## src/rtl/bpsk_tx_scheduler.sv

```systemverilog
// bpsk_tx_scheduler: round-robin arbiter that frames one packet at a time
// (preamble, MSB-first payload, guard) onto the shared BPSK transmit chain.
module bpsk_tx_scheduler #(
  parameter int NUM_SOURCES   = 4,
  parameter int PACKET_SIZE   = 16,
  parameter int PREAMBLE_BITS = 8,
  parameter int GUARD_BITS    = 4,
  localparam int SRC_W        = $clog2(NUM_SOURCES)
) (
  input  logic                              i_clock,
  input  logic                              i_reset_n,
  input  logic                              i_bit_tick,
  input  logic [NUM_SOURCES-1:0]            i_req,
  input  logic [NUM_SOURCES*PACKET_SIZE-1:0] i_packet_in,
  output logic [NUM_SOURCES-1:0]            o_ack,
  output logic [NUM_SOURCES-1:0]            o_done,
  output logic [SRC_W-1:0]                  o_grant_id,
  output logic                              o_busy,
  output logic                              o_tx_enable,
  output logic                              o_current_bit
);
  localparam int MAX_A = PREAMBLE_BITS > PACKET_SIZE ? PREAMBLE_BITS : PACKET_SIZE;
  localparam int MAX_B = MAX_A > GUARD_BITS ? MAX_A : GUARD_BITS;
  localparam int CNT_W = $clog2(MAX_B > 2 ? MAX_B : 2);
  localparam logic [CNT_W-1:0] PRE_LAST = CNT_W'(PREAMBLE_BITS - 1);
  localparam logic [CNT_W-1:0] PKT_LAST = CNT_W'(PACKET_SIZE - 1);
  localparam logic [CNT_W-1:0] GRD_LAST = CNT_W'(GUARD_BITS - 1);
  typedef enum logic [2:0] {IDLE, ARMED, PREAMBLE, PAYLOAD, GUARD} state_t;
  state_t                   r_state;
  logic [SRC_W-1:0]         r_rr_ptr;
  logic [SRC_W-1:0]         r_grant;
  logic [CNT_W-1:0]         r_cnt;
  logic [PACKET_SIZE-1:0]   r_shift;
  logic [NUM_SOURCES-1:0]   r_ack;
  logic [NUM_SOURCES-1:0]   r_done;
  logic                     r_tx;
  logic                     r_cur;
  logic [SRC_W-1:0]         w_winner;
  logic [SRC_W-1:0]         w_next_ptr;
  logic                     w_finish;
  int                       w_idx;
  // Scan offsets from highest to lowest so the nearest request to rr_ptr wins.
  always_comb begin
    w_winner = '0;
    w_idx    = 0;
    for (int k = NUM_SOURCES - 1; k >= 0; k--) begin
      w_idx = int'(r_rr_ptr) + k;
      w_idx = w_idx >= NUM_SOURCES ? w_idx - NUM_SOURCES : w_idx;
      if (i_req[w_idx]) w_winner = SRC_W'(w_idx);
    end
  end
  assign w_next_ptr = (r_grant == SRC_W'(NUM_SOURCES - 1)) ? '0 : r_grant + 1'b1;
  assign w_finish   = i_bit_tick &&
                      ((r_state == PAYLOAD && r_cnt == PKT_LAST && GUARD_BITS == 0) ||
                       (r_state == GUARD && r_cnt == GRD_LAST));
  always_ff @(posedge i_clock or negedge i_reset_n) begin
    if (!i_reset_n) begin
      r_state  <= IDLE;
      r_rr_ptr <= '0;
      r_grant  <= '0;
      r_cnt    <= '0;
      r_shift  <= '0;
      r_ack    <= '0;
      r_done   <= '0;
      r_tx     <= 1'b0;
      r_cur    <= 1'b0;
    end else begin
      r_ack  <= '0;
      r_done <= '0;
      if (w_finish) begin
        r_state  <= IDLE;
        r_tx     <= 1'b0;
        r_cur    <= 1'b0;
        r_cnt    <= '0;
        r_done   <= NUM_SOURCES'(1) << r_grant;
        r_rr_ptr <= w_next_ptr;
      end else begin
        case (r_state)
          IDLE: if (|i_req) begin
            r_shift <= i_packet_in[w_winner*PACKET_SIZE +: PACKET_SIZE];
            r_grant <= w_winner;
            r_ack   <= NUM_SOURCES'(1) << w_winner;
            r_state <= ARMED;
          end
          ARMED: if (i_bit_tick) begin
            r_state <= PREAMBLE;
            r_tx    <= 1'b1;
            r_cur   <= 1'b1;
            r_cnt   <= '0;
          end
          PREAMBLE: if (i_bit_tick) begin
            if (r_cnt == PRE_LAST) begin
              r_state <= PAYLOAD;
              r_cur   <= r_shift[PACKET_SIZE-1];
              r_cnt   <= '0;
            end else begin
              r_cnt <= r_cnt + 1'b1;
              r_cur <= ~r_cur;
            end
          end
          PAYLOAD: if (i_bit_tick) begin
            if (r_cnt == PKT_LAST) begin
              r_state <= GUARD;
              r_cur   <= 1'b0;
              r_cnt   <= '0;
            end else begin
              r_shift <= r_shift << 1;
              r_cur   <= r_shift[PACKET_SIZE-2];
              r_cnt   <= r_cnt + 1'b1;
            end
          end
          GUARD: if (i_bit_tick) r_cnt <= r_cnt + 1'b1;
          default: r_state <= IDLE;
        endcase
      end
    end
  end
  assign o_ack         = r_ack;
  assign o_done        = r_done;
  assign o_grant_id    = r_grant;
  assign o_busy        = (r_state != IDLE);
  assign o_tx_enable   = r_tx;
  assign o_current_bit = r_cur;
endmodule

```

## config.mk

```make
export PLATFORM = asap7
export DESIGN_NAME = bpsk_tx_scheduler
export DESIGN_NICKNAME = d
export VERILOG_FILES = /design/src/rtl/bpsk_tx_scheduler.sv
export SDC_FILE = /design/constraint.sdc
export NUM_CORES = 1
export LEC_CHECK = 0
export BUFFER_PORTS_ARGS = -buffer_cell BUFx2_ASAP7_75t_R
export CAP_MARGIN = 20
export CORE_ASPECT_RATIO = 0.8
export CORE_MARGIN = 0.5
export CORE_UTILIZATION = 45
export CORNER = TC
export DETAILED_ROUTE_END_ITERATION = 8
export GPL_TIMING_DRIVEN = 0
export PLACE_DENSITY = 0.79
export SLEW_MARGIN = 20
export SYNTH_ARGS = -nofsm -noshare
export SYNTH_HDL_FRONTEND = slang
export SYNTH_SLANG_ARGS = --single-unit
```

## constraint.sdc

```tcl
# times in ps, capacitances in fF
create_clock -name i_clock -period 323 [get_ports i_clock]
set_input_delay 96.9 -clock i_clock [delete_from_list [all_inputs] [get_ports i_clock]]
set_output_delay 96.9 -clock i_clock [all_outputs]
set_load 0.5 [all_outputs]
```

==> impl_metrics.tcl, run 1 <==
set metrics [dict create \
    cts_made_buffers 5 \
    p_per_area_nw_per_um2 13000 \
    irDropWorstVdd_mv 4.28 \
    synth_top_area_share_pct 35.1 \
    fillers 499 \
    die_h_um 9.43 \
    power_leakage_uw 0.0396 \
    gp_congestion 0.579 \
    place_worst_setup_slack_ps -42.6 \
    dp_hpwl_um 749 \
    die_area_sq_um 109 \
    io-pin-count 84 \
    cts_tree "done" \
    synth.avg_cell_area_sq_um 0.126 \
    antenna_cells 0 \
    reg2reg_from "r_state[1]" \
    area.growth.synth_to_final_pct 26.3 \
    rsz0062_at_grt "yes" \
    num_vias 3574 \
    layout-drive-gt1-share_pct 40.9 \
    wl_per_cell_um 1.87 \
    gr-total-overflow 0 \
    grtUsageTotal_pct 10.8 \
    ys_ff_latch 37 \
    drt_first_pass_iters 4 \
    slew_viol_final 0 \
    route.detailed.drc 0 \
    setup_violations 0 \
    hold_path_class "primary input to async pin" \
    crit_fanout 10 \
    whs_ps 61.6 \
    cp.arrival_ps 353 \
    worst_pin_slew_ps 170 \
    port_buffers 82 \
    grt_max_degree 38 \
    via_per_inst 7.08 \
    crit_type "register to register" \
    clock_path_buffers 2 \
    r2r-end "r_shift[6]" \
    start_util_pct 45.6 \
    total_power_uw 654 \
    synth_top_area_cell "DFFASRHQNx1" \
    yosys_warnings 1 \
    grt_pass1_wl_mm 1.51 \
    first_iter_violations 156 \
    h-tree-depth 2 \
    cts_root_buf "BUFx2" \
    crit_path_end "r_shift[6]" \
    rows 31 \
    syn-cell-area_sq_um 39.9 \
    r2r_slack_ps 5 \
    die_w_um 11.5 \
    cap_violations 0 \
    fmax_mhz 3150 \
    syn_inst 317 \
    r2r_cells 8 \
    fin_nets 513 \
    grt_pass1_vias 3371 \
    timing.final.crit_period_ps 318 \
    final_util_pct 57.5 \
    clk_pin_slew_ps 38 \
    ys_seq_area_share_pct 35.1 \
    required_ps 358 \
    clkLatencyLatePin_ps 54 \
    status "finished, final reports clean" \
    timing.final.crit_share_pct 98.3 \
    hold_viol 0 \
    clkSinkCount 37 \
    end_kind "register" \
    relSlewSlack_pct 46.8 \
    ant_nets 0 \
    fp.coreArea_sq_um 87.7 \
    fin_tns_setup_ps 0 \
    synthTopCellsByArea "DFFASRHQNx1, AND3x1, NAND2x1" \
    setup_ws_ps 5.42 \
    startpoint_type "register" \
    finClkSkew_ps 6.46 \
    ys_types 31 \
    route.final.wire_length_um 945 \
    startpoint "r_state[1]" \
]
-- worst min path at each step --
stage / to / slack (ps) / cells past startpoint
after floorplan: r_cnt[3] / 69 / 1
after global placement: r_cnt[3] / 72 / 1
after detailed placement: o_tx_enable / 73 / 2
after CTS: o_done[0] / 66 / 1
after global routing: o_done[0] / 64 / 1
final: o_done[0] / 62 / 1
-- placed cells by master (no fill, tap or decap), types with 7 or more instances in the layout --
cell type,count
AND2x2,19
AND3x1,39
AO21x1,21
AO221x1,16
BUFx2,99
BUFx3,7
DFFASRHQNx1,37
INVx1,28
NAND2x1,35
NOR2x1,9
OA211x2,22
OA21x2,17
OR3x1,20
TIEHIx1,37
-- per-layer routing --
layer / global-route usage [%] / vias to the layer above / wire, um
M1: - / 1333 / -
M6: 0 / 0 / 1
M5: 2.90 / 2 / 39
M3: 21.4 / 299 / 460
M2: 25.2 / 1863 / 334
M4: 2.97 / 77 / 109
M7: 0 / - / 0
-- worst max-delay path: stages (launching register included) --
cell and delay (ps):
DFFASRHQNx1 75, INVx1 32, AND3x1 30, BUFx2 35
AOI21x1 14, AO21x2 31, BUFx3 32, AOI21x1 18
AO221x1 28
-- what timing repair did --
action,CTS,global route
setup endpoints to repair,11,4
setup buffers,1,0
pin swaps,0,0
gates resized for setup,4,3
hold buffers,0,0
-- synth_stat cells --
cell type,instances
AND3x1,40
OAI21x1,4
AND4x1,2
BUFx4f,1
BUFx6f,3
INVx2,1
AOI22x1,1
BUFx2,15
NAND3x1,1
AND2x2,19
AOI211x1,1
DFFASRHQNx1,37
NAND2x1,36
AO21x2,1
TIEHIx1,1
OR4x1,2
XNOR2x2,1
AO221x1,16
OR2x2,3
AO32x1,2
OA211x2,22
INVx1,28
AO21x1,21
AOI221x1,1
AND2x4,1
OR3x1,20
NOR2x1,9
OA21x2,17
AOI21x1,5
BUFx3,5
OAI22x1,1
-- stage by stage --
stage	cell area, sq um	instances
after CTS	50.4	506
final	50.4	505
after floorplan	41.5	353
after detailed placement	49.3	497
after global routing	50.4	505
after global placement	49.3	497
-- final cells by class --
type	instances	area (sq um)	area share [%]
Buffer	23	2.10	4.16
Tap cell	62	1.81	3.58
Timing Repair Buffer	83	6.07	12.0
Sequential cell	37	14.0	27.8
Inverter	29	1.28	2.54
Clock buffer	7	0.773	1.53
Multi-Input combinational cell	226	22.7	45.0
Clock inverter	1	0.0875	0.173
Tie cell	37	1.62	3.21
-- registers in the layout, indices dropped and copies added, names as in the netlist --
| register | cells |
|---|---|
| o_current_bit | 1 |
| r_shift | 16 |
| o_tx_enable | 1 |
| r_cnt | 4 |
| o_grant_id | 2 |
| o_ack | 4 |
| o_done | 4 |
| r_rr_ptr | 2 |
| r_state | 3 |
-- where the power goes --
| group | internal (uW) | switching (uW) | leakage (uW) | total, uW |
|---|---|---|---|---|
| clock network | 43.1 | 46.9 | 0.00106 | 90.0 |
| registers | 183 | 43.5 | 0.00644 | 227 |
| logic | 172 | 165 | 0.0321 | 338 |
-- cells by family (layout without fill, tap and decap cells) --
| group | Yosys count | count (layout) | share of synthesized area (%) |
|---|---|---|---|
| DFF | 37 | 37 | 35.1 |
| and+or+nand+nor | 133 | 133 | 29.6 |
| other | 1 | 37 | 0.109 |
| xor gates and xnor gates | 1 | 1 | 0.401 |
| AOI/OAI and AO/OA | 92 | 92 | 26.4 |
| buffers and inverters | 53 | 143 | 8.43 |
Note: power is estimated with default switching activity, not from simulation.
==> run 2: changes to the inputs <==
CORE_ASPECT_RATIO = 1.5   (was 0.8)
CTS_CLUSTER_SIZE = 14   (was not set)
==> impl_metrics.tcl, run 2 (synthesis gave the netlist of run 1 again) <==
set metrics [dict create \
    status "finished, final reports clean" \
    clkLatencyLatePin_ps 57 \
    clock_path_buffers 2 \
    route.detailed.drc 0 \
    gr-total-overflow 0 \
    place_worst_setup_slack_ps -43.6 \
    ant_nets 0 \
    rows 42 \
    cts_tree "done" \
    h-tree-depth 2 \
    startpoint_type "register" \
    pwr-share-clk_pct 15.6 \
    layout-drive-gt1-share_pct 41.0 \
    irDropWorstVdd_mv 3.11 \
    power.share.switching_pct 38.7 \
    drt_first_pass_iters 4 \
    first_iter_violations 101 \
    end_kind "primary output" \
    slowest_delay_ps 68 \
    num_vias 3560 \
    timing.final.crit_period_ps 315 \
    required_ps 226 \
    route.final.wire_length_um 956 \
    fp.coreArea_sq_um 86.3 \
    worst_pin_slew_ps 167 \
    finClkSkew_ps 3.53 \
    p_seq_share_pct 33.9 \
    cts_root_buf "BUFx4" \
    fmax_mhz 3170 \
    largest-register "r_shift" \
    clk_pin_slew_ps 24 \
    hold_viol 0 \
    largest_reg_flops 16 \
    start_util_pct 46.3 \
    power_leakage_uw 0.0399 \
    timing.final.crit_share_pct 97.6 \
    grtUsageTotal_pct 10.8 \
    port_buffers 82 \
    rsz0062_at_grt "no" \
    die_w_um 8.69 \
    area.growth.synth_to_final_pct 28.4 \
    crit_chain "BUFx6f, AND3x4, INVx1, BUFx2" \
    placed_area_sq_um 50.0 \
    antenna_cells 0 \
    p_per_area_nw_per_um2 13100 \
    wl_per_cell_um 1.81 \
    io-pin-count 84 \
    relSlewSlack_pct 47.8 \
    grt_pass1_vias 3477 \
    setup_violations 0 \
    die_area_sq_um 109 \
    die_h_um 12.5 \
    combPwrFrac_pct 50.5 \
    final_common_cell "BUFx2" \
    cp.arrival_ps 218 \
    mostFrequentLayoutCells "BUFx2, AND3x1, DFFASRHQNx1, TIEHIx1, NAND2x1" \
    internal_power_uw 411 \
    final_cell_area_sq_um 51.3 \
    hold_path_class "primary input to async pin" \
    fin_nets 514 \
    gp_congestion 0.531 \
    fin_tns_setup_ps 0 \
    dp_hpwl_um 745 \
    grt_max_degree 38 \
    slew_viol_final 0 \
    cts_made_buffers 5 \
    power_switching_uw 259 \
    crit_fanout 10 \
    cap_violations 0 \
    setup_ws_ps 7.82 \
    crit_type "register to primary output" \
    grt_pass1_wl_mm 1.52 \
    clkSinkCount 37 \
    critPathSlowestCell "DFFASRHQNx1" \
    via_per_inst 6.74 \
]
## run 2: changes by cell type in the layout (fill, tap and decap cells not counted)
cell and change:
BUFx3 -1, BUFx2 -3, BUFx4 +5
## run 2: worst max-delay path, delay by kind of cell (launching register included)
| kind | cells | cell delay [ps] |
|---|---|---|
| DFF | 1 | 68 |
| buffers and inverters | 3 | 57 |
| and+or+nand+nor | 1 | 35 |
## run 2: repair_timing
| item | 4_1_cts | 5_1_grt |
|---|---|---|
| hold endpoints to repair | 0 | 0 |
| setup buffers | 1 | 0 |
| endpoints found under the setup margin | 6 | 8 |
| hold buffers | 0 | 0 |
| gates cloned | 0 | 0 |
| gates resized for setup | 1 | 4 |
## run 2: per-layer routing
metal | wire length [um] | up-vias | part of all wire, % | track usage [%]
M1 | - | 1335 | - | -
M2 | 307 | 1906 | 32 | 21.6
M3 | 514 | 253 | 54 | 23.6
M4 | 80 | 66 | 8.4 | 2.48
M5 | 53 | 0 | 5.5 | 4.64
M6 | 0 | 0 | 0 | 0
M7 | 0 | - | 0 | 0
## run 2: final cells by class
class	count	area, sq um
flip-flops and latches	37	14.0
repair buffers	83	6.07
clock inverters	1	0.0875
plain buffers	24	2.16
clock buffers	7	0.919
well taps	84	2.45
fillers	527	35.1
inverters	29	1.28
tie cells	37	1.62
multi-input cells	226	22.7
## run 2: per-stage QoR
step           total power (uW)  hold WS (ps)  std cells  utilization, %
2_1_floorplan               502          69.3        353               -
3_3_place_gp                557          72.5        519            57.9
3_5_place_dp                561          72.0        519            57.9
4_1_cts                     663          67.9        528            59.1
5_1_grt                     691          67.3        528            59.4
6_report                    670          63.9        528            59.4
## run 2: path summary, 6_finish.rpt
check,from,to,slack [ps],depth (start not counted)
worst max register to register,r_state[1],r_state[0],8,8
worst min register to register,o_tx_enable,o_tx_enable,72,2
min in group i_clock,o_tx_enable,o_tx_enable,72,2
max in group asynchronous,i_reset_n,r_shift[8],221,1
worst max-delay path,r_state[0],o_busy,8,4
worst min-delay path,i_reset_n,o_done[3],64,1
## run 2: power by group through the flow
stage	clock network (uW)	logic [uW]	registers, uW
3_3_place_gp	0	329	229
3_5_place_dp	0	332	229
2_1_floorplan	0	278	224
4_1_cts	105	333	226
6_report	104	338	227
5_1_grt	109	352	230
==> run 3: changes to the inputs <==
MAX_ROUTING_LAYER = M5   (was not set)
SETUP_SLACK_MARGIN = 10.0   (was not set)
==> impl_metrics.tcl, run 3 (synthesis gave the netlist of run 1 again) <==
set metrics [dict create \
    largest_reg_flops 16 \
    crit_type "primary input to register" \
    fin_tns_setup_ps 0 \
    timing.final.crit_share_pct 96.5 \
    cp.arrival_ps 350 \
    worst_pin_slew_ps 171 \
    die_h_um 12.5 \
    first_iter_violations 104 \
    final_common_cell "BUFx2" \
    gr-total-overflow 0 \
    critical_path.most_common_cell "BUFx2" \
    setup_ws_ps 11.4 \
    fp.coreArea_sq_um 86.3 \
    relSlewSlack_pct 46.5 \
    wl_per_cell_um 1.81 \
    grt_pass1_wl_mm 1.52 \
    postCtsHoldBufs 0 \
    start_util_pct 46.3 \
    cts_tree "done" \
    die_w_um 8.69 \
    startpoint_type "primary input" \
    gp_congestion 0.614 \
    die_area_sq_um 109 \
    slowest_delay_ps 51 \
    place_worst_setup_slack_ps -44.7 \
    irDropWorstVdd_mv 3.09 \
    required_ps 361 \
    fmax_mhz 3210 \
    clkLatencyLatePin_ps 56 \
    end_kind "register" \
    area.growth.synth_to_final_pct 29.2 \
    drt_first_pass_iters 4 \
    dr_wl_m3_um 514 \
    setup_violations 0 \
    rsz0062_at_grt "no" \
    timing.final.crit_period_ps 312 \
    via_per_inst 6.76 \
    grt_pass1_vias 3441 \
    largest-register "r_shift" \
    path_buf_inv 3 \
    status "finished, final reports clean" \
    h-tree-depth 2 \
    placed_area_sq_um 50.1 \
    layout-drive-gt1-share_pct 41.7 \
    final_cell_area_sq_um 51.6 \
    rows 42 \
    final_util_pct 59.8 \
    fin_nets 518 \
    crit_chain "BUFx2, BUFx3, OR4x1, NAND2x1, BUFx2, AO221x1, OR3x1, OA211x2" \
    grt_max_degree 38 \
    finClkSkew_ps 3.02 \
    route.final.wire_length_um 963 \
    io-pin-count 84 \
    fillers 477 \
    wl_m2_um 298 \
    whs_ps 65.0 \
    p_per_area_nw_per_um2 12900 \
    regArea_sq_um 14.0 \
    grtUsageTotal_pct 14.0 \
    antenna_cells 0 \
    hold_viol 0 \
    dp_hpwl_um 754 \
    cts_root_buf "BUFx4" \
    num_vias 3597 \
    crit_family "simple AND/OR/NAND/NOR gates" \
    mostFrequentLayoutCells "BUFx2, AND3x1, DFFASRHQNx1, TIEHIx1, NAND2x1" \
    multi_input_area_sq_um 22.7 \
    route.m4.wl_um 86 \
    clk_pin_slew_ps 22 \
    slew_viol_final 0 \
    clkSinkCount 37 \
    critPathSlowestCell "OR4x1" \
    hold_path_class "primary input to async pin" \
    crit_fanout 10 \
    route.detailed.drc 0 \
    routed.top_layer "M5" \
    port_buffers 82 \
    power_leakage_uw 0.0405 \
    clock_path_buffers 2 \
    ant_nets 0 \
    cts_made_buffers 5 \
    cap_violations 0 \
]
run 3: path summary, 6_finish.rpt:
check	endpoint	from	depth (start not counted)	slack, ps
max in group asynchronous	r_shift[10]	i_reset_n	1	220
worst min register to register	o_tx_enable	o_tx_enable	2	72
worst min-delay path	o_ack[1]	i_reset_n	1	65
min in group i_clock	o_tx_enable	o_tx_enable	2	72
worst max register to register	r_shift[14]	r_rr_ptr[1]	8	16
worst max-delay path	r_shift[14]	i_req[2]	8	11
run 3: metrics by stage:
step                      total power (uW)  cells
after floorplan                        503    353
after CTS                              653    528
final                                  667    532
after detailed placement               564    519
after global placement                 559    519
after global routing                   690    532
run 3: area by class of cell:
type | count | area share [%]
plain buffers | 24 | 4.32
clock buffers | 7 | 1.47
clock inverters | 1 | 0.141
inverters | 29 | 2.49
multi-input cells | 226 | 44.1
flip-flops and latches | 37 | 27.2
well taps | 84 | 4.75
tie cells | 37 | 3.14
repair buffers | 87 | 12.4
run 3: per-layer routing:
| metal | track usage (%) | vias to the layer above |
|---|---|---|
| M1 | - | 1343 |
| M2 | 21.8 | 1897 |
| M3 | 23.1 | 276 |
| M4 | 2.33 | 81 |
| M5 | 5.13 | 0 |
| M6 | - | 0 |
| M7 | - | - |
run 3: what timing repair did:
action                     4_1_cts  5_1_grt
resized for setup                2        5
setup endpoints to repair       13       10
setup buffers                    1        4
pin swaps                        0        0
run 3: where the power goes:
group | switching, uW | internal, uW
registers | 42.6 | 184
clock network | 46.3 | 42.6
logic | 170 | 182
